<file path="src/rtl/i2s_tx.sv">
// Philips I2S serializer: 16-bit L/R, MSB first, one-bit delay, bclk/lrclk from clk divider.
// Latency: samples taken at the n=16 strobe are loaded at the next n=1 fall and appear on sdata from there.
// No backpressure: the DAC is free-running; stop requests wait for a frame boundary.
module i2s_tx #(
  parameter int BCLK_HALF_DIV = 8
) (
  input  logic        clk,
  input  logic        rst_n,
  input  logic        enable,
  input  logic [15:0] left_sample,
  input  logic [15:0] right_sample,
  output logic        sample_strobe,
  output logic        i2s_bclk,
  output logic        i2s_lrclk,
  output logic        i2s_sdata,
  output logic        busy
);

  localparam int DW = (BCLK_HALF_DIV > 1) ? $clog2(BCLK_HALF_DIV) : 1;
  localparam logic [DW-1:0] DIV_TC = DW'(BCLK_HALF_DIV - 1);

  typedef enum logic {IDLE, RUN} state_t;

  state_t        state_q, state_d;
  logic [DW-1:0] div_q, div_d;
  logic [4:0]    n_q, n_d, n_nxt;
  logic [31:0]   sh_q, sh_d;
  logic          bclk_q, bclk_d;
  logic          lr_q, lr_d;
  logic          sd_q, sd_d;
  logic          stb_q, stb_d;
  logic          busy_q, busy_d;

  always_ff @(posedge clk or negedge rst_n) begin
    if (!rst_n) begin
      state_q <= IDLE;
      div_q   <= '0;
      n_q     <= 5'd31;
      sh_q    <= '0;
      bclk_q  <= 1'b0;
      lr_q    <= 1'b0;
      sd_q    <= 1'b0;
      stb_q   <= 1'b0;
      busy_q  <= 1'b0;
    end else begin
      state_q <= state_d;
      div_q   <= div_d;
      n_q     <= n_d;
      sh_q    <= sh_d;
      bclk_q  <= bclk_d;
      lr_q    <= lr_d;
      sd_q    <= sd_d;
      stb_q   <= stb_d;
      busy_q  <= busy_d;
    end
  end

  always_comb begin
    state_d = state_q;
    div_d   = div_q;
    n_d     = n_q;
    sh_d    = sh_q;
    bclk_d  = bclk_q;
    lr_d    = lr_q;
    sd_d    = sd_q;
    busy_d  = busy_q;
    stb_d   = 1'b0;
    n_nxt   = n_q + 5'd1;
    case (state_q)
      IDLE: begin
        div_d  = '0;
        n_d    = 5'd31;
        bclk_d = 1'b0;
        lr_d   = 1'b0;
        sd_d   = 1'b0;
        busy_d = 1'b0;
        if (enable) begin
          state_d = RUN;
          busy_d  = 1'b1;
        end
      end
      RUN: begin
        if (div_q == DIV_TC) begin
          div_d  = '0;
          bclk_d = ~bclk_q;
          if (bclk_q) begin
            // Falling edge: enable only matters on the step into n=1
            if (n_nxt == 5'd1 && !enable) begin
              state_d = IDLE;
              bclk_d  = 1'b0;
              lr_d    = 1'b0;
              sd_d    = 1'b0;
              n_d     = 5'd31;
              busy_d  = 1'b0;
              sh_d    = '0;
            end else begin
              n_d   = n_nxt;
              lr_d  = n_nxt[4];
              stb_d = (n_nxt == 5'd16);
              if (n_nxt == 5'd1) begin
                sh_d = {left_sample, right_sample};
                sd_d = left_sample[15];
              end else begin
                sh_d = {sh_q[30:0], 1'b0};
                sd_d = sh_q[30];
              end
            end
          end
        end else begin
          div_d = div_q + DW'(1);
        end
      end
      default: state_d = IDLE;
    endcase
  end

  assign sample_strobe = stb_q;
  assign i2s_bclk      = bclk_q;
  assign i2s_lrclk     = lr_q;
  assign i2s_sdata     = sd_q;
  assign busy          = busy_q;

endmodule

</file>
<file path="config.mk">
export PLATFORM = ihp-sg13g2
export DESIGN_NAME = i2s_tx
export DESIGN_NICKNAME = d
export VERILOG_FILES = /design/src/rtl/i2s_tx.sv
export SDC_FILE = /design/constraint.sdc
export NUM_CORES = 1
export LEC_CHECK = 0
export BUFFER_PORTS_ARGS = -buffer_cell sg13g2_buf_2
export CAP_MARGIN = 20
export CORE_UTILIZATION = 57
export CTS_CLUSTER_DIAMETER = 100
export DETAILED_ROUTE_END_ITERATION = 16
export PLACE_DENSITY = 0.81
export SLEW_MARGIN = 25
export SYNTH_ARGS = -nofsm -noshare
export SYNTH_HDL_FRONTEND = slang
export SYNTH_SLANG_ARGS = --single-unit
</file>
<file path="constraint.sdc">
create_clock -name clk -period 1.3 [get_ports clk]
set_clock_uncertainty 0.2 [all_clocks]
set_input_delay 0.13 -clock clk [delete_from_list [all_inputs] [get_ports clk]]
set_output_delay 0.13 -clock clk [all_outputs]
set_load 0.02 [all_outputs]
</file>
* After elaboration in Yosys (flattened, before gate mapping)
Cells that the tools add are included. W data, S select, Z words.
Word-level totals: output and inout port bits 5, bits of input ports 35, word-level logic and storage cells 58, bits in registers 45
Cells by class: bitwise gates (word level) 2, eq/ne operators 6, reductions and logical operators 5, add/sub/neg operators 2, muxes and demuxes 34
Operator list (count):
- $mux W31 | 2
- $mux W1 | 21
- $mux W5 | 3
- $pmux W1 S2 | 5
- $pmux W5 S2 | 1
- $ne A2 B1 Y1 const B | 3
- $pmux W3 S2 | 1
- $reduce_and A3 Y1 | 2
- $add A5 B1 Y5 const B | 1
- $eq A5 B1 Y1 const B | 1
- $eq A5 B5 Y1 const B | 1
- $add A3 B1 Y3 const B | 1
- $eq A3 B3 Y1 const B | 1
- $mux W3 | 1
- $not A1 Y1 | 2
- $reduce_and A2 Y1 | 1
- $logic_and A1 B1 Y1 | 1
- $logic_not A1 Y1 | 1

* Longest topological paths before layout
Gate-level depths: netlist (run 1).
depth in word-level cells 7, gate-level depth with buffers 7, depth with buffers taken out 4

* Worst setup path before layout (run 1)
Ideal clock, no wire load.
path type flip-flop to flip-flop, from reg bclk_q, in the netlist i2s_bclk, to reg sh_q[0], path buffers 3, library setup time 0.119 ns, setup slack 0.110 ns, arrival time 0.871 ns, period minus slack after synthesis 1.190 ns, data required time 0.981 ns, cell stages (with the launch flop) 7, cell sequence dfrbpq_1 and4_1 buf_8 nand2_2 buf_8 buf_8 a21o_1
On the way: word-level cells in the longest chain between the ends 1
Ends and longest elaborated chain:
- start, declared | RTL line 28 | logic bclk_q, bclk_d;
- start signal, assigned | RTL line 50 | bclk_q <= bclk_d;
- $reduce_and A3 Y1 (no line)
- end signal, assigned | RTL line 39 | sh_q <= '0;
- end signal, assigned | RTL line 49 | sh_q <= sh_d;
- end, declared | RTL line 27 | logic [31:0] sh_q, sh_d;
Every way passes these cells. A chain may end at the register's enable or synchronous reset.

* Final worst setup path (run 1)
from reg n_q[4], to reg sh_q[24]
On the way: word-level cells in the longest chain between the ends 4, elaborated cells between the ends (all ways) 5, those cells by class add/sub (1); eq/ne (1); mux (2); reduce/logical (1)
Ends and longest elaborated chain:
- start, declared | RTL line 26 | logic [4:0] n_q, n_d, n_nxt;
- start signal, assigned | RTL line 48 | n_q <= n_d;
- $add A5 B1 Y5 * | RTL line 68 | n_nxt = n_q + 5'd1;
- $eq A5 B1 Y1 * | RTL line 88, 100
- $mux W31 / $logic_and A1 B1 Y1 (equally long branches) | RTL line 100, 88
- $mux W31 * | RTL line 88 | if (n_nxt == 5'd1 && !enable) begin
Every way passes the cells marked *; elsewhere a longest branch is shown, timed or not.

==> results of run 1 <==
[cell families after synthesis]
family                    Yosys count
and+or+nand+nor                   121
buffers and inverters              28
DFF                                45
AOI/OAI and AO/OA                  76
xor gates and xnor gates            5
[what timing repair did]
action	in CTS	in global routing
hold buffers	33	0
setup buffers	0	4
setup endpoints to repair	0	22
hold endpoints to repair	37	0
gates resized for setup	0	15
[flip-flops by register name, summed over array words and instances (netlist names)]
signal / cells
i2s_lrclk: 1
sh_q: 31
busy: 1
div_q: 3
state_q: 1
i2s_sdata: 1
n_q: 5
sample_strobe: 1
i2s_bclk: 1
[layout by cell type, fill, tap and decap left out, drive strengths merged]
cell type,n
a21o,1
a21oi,39
a22oi,1
and2,2
and4,2
buf,99
dfrbpq,45
dlygate4sd3,33
inv,7
nand2,67
nand2b,2
nand3,4
nand4,1
nor2,5
nor3,34
nor4,1
o21ai,35
or2,1
or3,2
xnor2,2
xor2,3
[power by group through the flow]
stage / Clock [µW] / Sequential [µW] / Combinational, µW
after floorplan: 0 / 1740 / 21.4
after global placement: 0 / 1740 / 87.7
after detailed placement: 0 / 1740 / 89.4
after CTS: 582 / 1720 / 150
after global routing: 634 / 1720 / 166
final: 570 / 1720 / 154
[Yosys cell counts]
cell type | n | area (µm²)
inv_1 | 4 | 21.8
a22oi_1 | 1 | 10.8
a21oi_1 | 8 | 72.6
buf_1 | 7 | 50.8
nor3_2 | 2 | 32.7
dfrbpq_1 | 45 | 2200
nand3_1 | 4 | 36.3
buf_16 | 3 | 136
or3_1 | 2 | 25.4
a21o_1 | 1 | 12.7
nor4_2 | 1 | 21.8
buf_8 | 7 | 165
nor2_1 | 5 | 36.3
and2_1 | 2 | 18.1
nor3_1 | 32 | 290
o21ai_1 | 35 | 318
xnor2_1 | 2 | 29.0
a21oi_2 | 31 | 450
nand4_1 | 1 | 10.9
buf_2 | 4 | 36.3
nand2b_1 | 2 | 18.1
nand2_1 | 65 | 472
and4_1 | 2 | 29.0
or2_1 | 1 | 9.07
nand2_2 | 2 | 21.8
buf_4 | 3 | 43.5
xor2_1 | 3 | 43.5
[tightest hold or removal path, stage by stage]
cell and delay (ns):
buf_2 0.10, nand2_1 0.05, nor3_1 0.04, a21oi_2 0.04, o21ai_1 0.05
[stage by stage]
step                util [%]  area (µm²)  setup slack [ns]  instances  power (µW)
floorplan                  -        4620             0.110        275        1760
global placement        64.0        4970            0.0857        337        1830
detailed placement      64.0        4970            0.0468        337        1830
CTS                     72.9        5660            0.0277        382        2450
global route            74.2        5760           -0.0202        386        2520
finish                  74.2        5760            0.0381        386        2440
[routing by layer]
metal / vias up / wire length [µm]
Metal5: - / 0
Metal4: 0 / 471
Metal3: 80 / 3540
Metal2: 1076 / 5170
Metal1: 1189 / -
[layout make-up]
type                       instances  share of cell area [%]
clock inverter                     3                   0.283
timing repair buffer             123                    23.8
inverter                           4                   0.378
sequential                        45                    38.3
multi-input combinational        202                    35.0
clock buffer                       9                    2.27
[worst max path at each step]
stage          cells past startpoint  startpoint       end  slack (ns)
3_3_place_gp                       6      n_q[4]  sh_q[28]        0.09
3_5_place_dp                       6      n_q[4]   sh_q[6]        0.05
4_1_cts                            6      n_q[4]  sh_q[21]        0.03
2_1_floorplan                      6    i2s_bclk   sh_q[0]        0.11
6_report                           6      n_q[4]  sh_q[24]        0.04
5_1_grt                            6    div_q[1]  sh_q[24]       -0.02
==> results.ini, run 1 <==
[run_status]
status=complete, no violations

[layout]
fillCellCount=302
regArea_um2=2210
syn2layout_area_growth_pct=24.8
multiInputGateArea_um2=2020
drive_gt1_share_pct=31.3
final_nets=420
n_antenna_cell=0

[clock_network]
cts_root_buf=buf_4
clkSinkCount=45
cts-htree-levels=3
clk_latency_ns=0.23
cts_made_buffers=9
cts_buffer_depth=2
path_clk_slew_ns=0.05
cts_tree=done

[synth]
ys_seq_area_share_pct=47.8
synthCells=275
synth_xor_area_share_pct=1.57
syn_area_um2=4620
synth.area.mux_share_pct=0
synth_comb_area_leader=simple AND/OR/NAND/NOR gates
ys_types=27
ys_seq_elements=45
yosysWarnings=1
synth-simple-area-share_pct=22.1
synthesis.nets=310
synth_compound_area_share_pct=18.7
syn_area_per_cell_um2=16.8

[critical_path]
worstPathCellList=nand3_1 -> buf_2 -> buf_2 -> nor3_2 -> a21oi_2 -> o21ai_1
cp-end-kind=flop
r2r_setup_slack_ns=0.04
critPathMaxStageDelay_ns=0.23
r2r-end=sh_q[24]
cp_max_fo=8
required_ns=1.19
ff2ff_path_depth=6
cp_slowest_cell=dfrbpq_1
worst_ep_arrival_time_ns=1.15
crit_family=buffers and inverters
path_buf_inv=2
crit_path_start_kind=flop
timing.rr.start=n_q[4]
crit_type=flop to flop
crit_top_cell=buf_2

[grt]
grt_use_metal2_pct=23.8
grt_pass1_vias=2369
antenna_found_initial=0
grt_overflow_total=0
grt_pass1_wl_mm=14.7
grt_max_degree=9
metal3_usage_pct=11.4
grt_usage_pct=8.40
metal4_usage_pct=0.0917
top_usage_layer=Metal2

[route]
dr.pass1.iters=4
drt_wl_total_mm=9.18
drt_iter0_markers=222
via_count=2345
routedWlPerCell_um=23.8
drc_errors=0
ant_nets=0
viasPerCell=6.08

[power_and_ir_drop]
max-vdd-ir-drop_v=0.00583
power_density_nw_per_um2=424
p_leak_uw=0.181
swShare_pct=15.1
pwr-share-clk_pct=23.4
power.internal_uw=2070
p_switching_uw=368
combPwrFrac_pct=6.3
p_seq_share_pct=70.4

[floorplanning]
core.rowCount=23
die_w_um=125
start_util_pct=59.5
dieArea_um2=15600
io-pin-count=40
coreArea_um2=7760
taps=0
die-height_um=125

[sta]
finalHoldViolations=0
tightest_slew_ns=0.238
finalMaxSlewViolations=0
min_period_over_period_pct=97.1
setup-tns-final_ns=0
layout_min_cycle_time_ns=1.26
drv_fanout=0
fmax_ghz=0.792
slew_headroom_pct=90.5
holdWs_ns=0.0199
setup_viol=0

[min_path]
hold_depth=5
min_from=enable
whs_endpoint=sh_q[30]
hp-class=input port to flop

[run]
maxCapViolCount=0

[placement]
hpwl_mm=6.23
port-buffer-count=39
gp_congestion=0.476

No activity file was read; power rests on OpenSTA's default activity.
==> inputs of run 2 (changes only) <==
--- a/config.mk
+++ b/config.mk
@@ -7,10 +7,11 @@
 export LEC_CHECK = 0
 export BUFFER_PORTS_ARGS = -buffer_cell sg13g2_buf_2
 export CAP_MARGIN = 20
-export CORE_UTILIZATION = 57
+export CORE_UTILIZATION = 59
+export CTS_BUF_LIST = sg13g2_buf_2 sg13g2_buf_4 sg13g2_buf_8
 export CTS_CLUSTER_DIAMETER = 100
 export DETAILED_ROUTE_END_ITERATION = 16
-export PLACE_DENSITY = 0.81
+export PLACE_DENSITY = 0.84
 export SLEW_MARGIN = 25
 export SYNTH_ARGS = -nofsm -noshare
 export SYNTH_HDL_FRONTEND = slang
==> results.ini, run 2 (synthesis results as in run 1) <==
[grt]
grt_pass1_vias=2242
antenna_found_initial=0
grt_pass1_wl_mm=13.5
grt_overflow_total=0
grt_max_degree=9
grt_usage_pct=7.69

[layout]
mostFrequentLayoutCell=nand2_1
reg.largest.list=sh_q x31, n_q x5, div_q x3
drive_gt1_share_pct=28.2
final_nets=417
fillCellCount=358
final_cell_mix=65 x nand2_1, 52 x buf_2, 45 x dfrbpq_1
fin_area_um2=5680
top_register=sh_q
largest_reg_flops=31
n_antenna_cell=0
syn2layout_area_growth_pct=23.0

[sta]
rsz0062_at_grt=true
drv_fanout=0
slew_headroom_pct=88.6
finalMaxSlewViolations=0
finalHoldViolations=0
fmax_ghz=0.813
tightest_slew_ns=0.286
holdWs_ns=0.0236
layout_min_cycle_time_ns=1.23
setup_viol=0
min_period_over_period_pct=94.7

[placement]
gp_congestion=0.474
hpwl_mm=5.97
port-buffer-count=39
place_area_um2=4950

[power_and_ir_drop]
max-vdd-ir-drop_v=0.00369
swShare_pct=14.6
power_density_nw_per_um2=427
p_leak_uw=0.163
pwr-share-clk_pct=23.1
finalPower_uw=2430
p_switching_uw=355
combPwrFrac_pct=6.1
power.internal_uw=2070
p_seq_share_pct=70.8

[floorplanning]
coreArea_um2=7640
taps=0
die-height_um=123
io-pin-count=40
start_util_pct=60.4
dieArea_um2=15200
die_w_um=123
core.rowCount=23

[run]
maxCapViolCount=0

[clock_network]
clk_latency_ns=0.23
cts_made_buffers=9
cts_setup_buffers=0
cts_buffer_depth=2
clkSinkCount=45
cts-htree-levels=3
path_clk_slew_ns=0.04
cts_root_buf=buf_4
cts_tree=done

[route]
drc_errors=0
routedWlPerCell_um=21.4
ant_nets=0
dr.pass1.iters=4
drt_iter0_markers=174
viasPerCell=5.80
via_count=2221
drt_wl_total_mm=8.20

[critical_path]
crit_path_start_kind=flop
cp-end-kind=flop
crit_type=flop to flop
required_ns=1.20
cp_max_fo=5
worst_ep_arrival_time_ns=1.13

[run_status]
status=complete, no violations

[min_path]
hp-class=input port to flop

-- run 2: routing by layer --
| layer | vias up | wire length, µm | global-route usage (%) |
|---|---|---|---|
| Metal1 | 1194 | - | - |
| Metal4 | 0 | 277 | 0 |
| Metal5 | - | 0 | 0 |
| Metal3 | 46 | 3320 | 11.2 |
| Metal2 | 981 | 4600 | 20.9 |
-- run 2: final timing paths --
check	end	slack (ns)	start	cells past startpoint
setup / recovery	n_q[3]	0.07	div_q[1]	4
hold reg to reg	i2s_lrclk	0.10	i2s_lrclk	2
min in group asynchronous	sh_q[24]	0.30	rst_n	2
setup reg to reg	n_q[3]	0.07	div_q[1]	4
hold / removal	sh_q[30]	0.02	enable	5
max in group asynchronous	sh_q[2]	0.23	rst_n	4
-- run 2: timing repair --
action | 4_1_cts | 5_1_grt
hold buffers | 33 | 0
hold endpoints to repair | 36 | 0
gates resized for setup | 0 | 8
endpoints found under the setup margin | 0 | 13
-- run 2: layout make-up --
cell class | count | area, µm² | area share [%]
Inverter | 4 | 21.8 | 0.384
Multi-Input combinational cell | 202 | 1990 | 35.1
Clock buffer | 9 | 131 | 2.30
Clock inverter | 3 | 16.3 | 0.288
Sequential cell | 45 | 2200 | 38.8
Timing Repair Buffer | 120 | 1310 | 23.0
-- run 2: critical path, stage by stage (launching register included) --
cell	delay, ns
dfrbpq_1	0.24
nand4_1	0.29
nor3_2	0.18
a21oi_1	0.11
nor3_1	0.08
-- run 2: through the flow --
stage          utilization [%]  TNS, ns  std cells  worst slack [ns]
2_1_floorplan                -        0        275             0.110
3_3_place_gp              64.8        0        338             0.125
3_5_place_dp              64.8        0        338            0.0777
6_report                  74.3        0        383            0.0693
5_1_grt                   74.3  -0.0375        383           -0.0375
4_1_cts                   73.8        0        383            0.0552
-- run 2: power groups by stage --
stage / Clock (µW) / Combinational (µW) / Sequential, µW
final: 559 / 148 / 1720
after CTS: 571 / 144 / 1720
after global placement: 0 / 82.7 / 1740
after detailed placement: 0 / 84.6 / 1740
after floorplan: 0 / 21.4 / 1740
after global routing: 626 / 160 / 1720
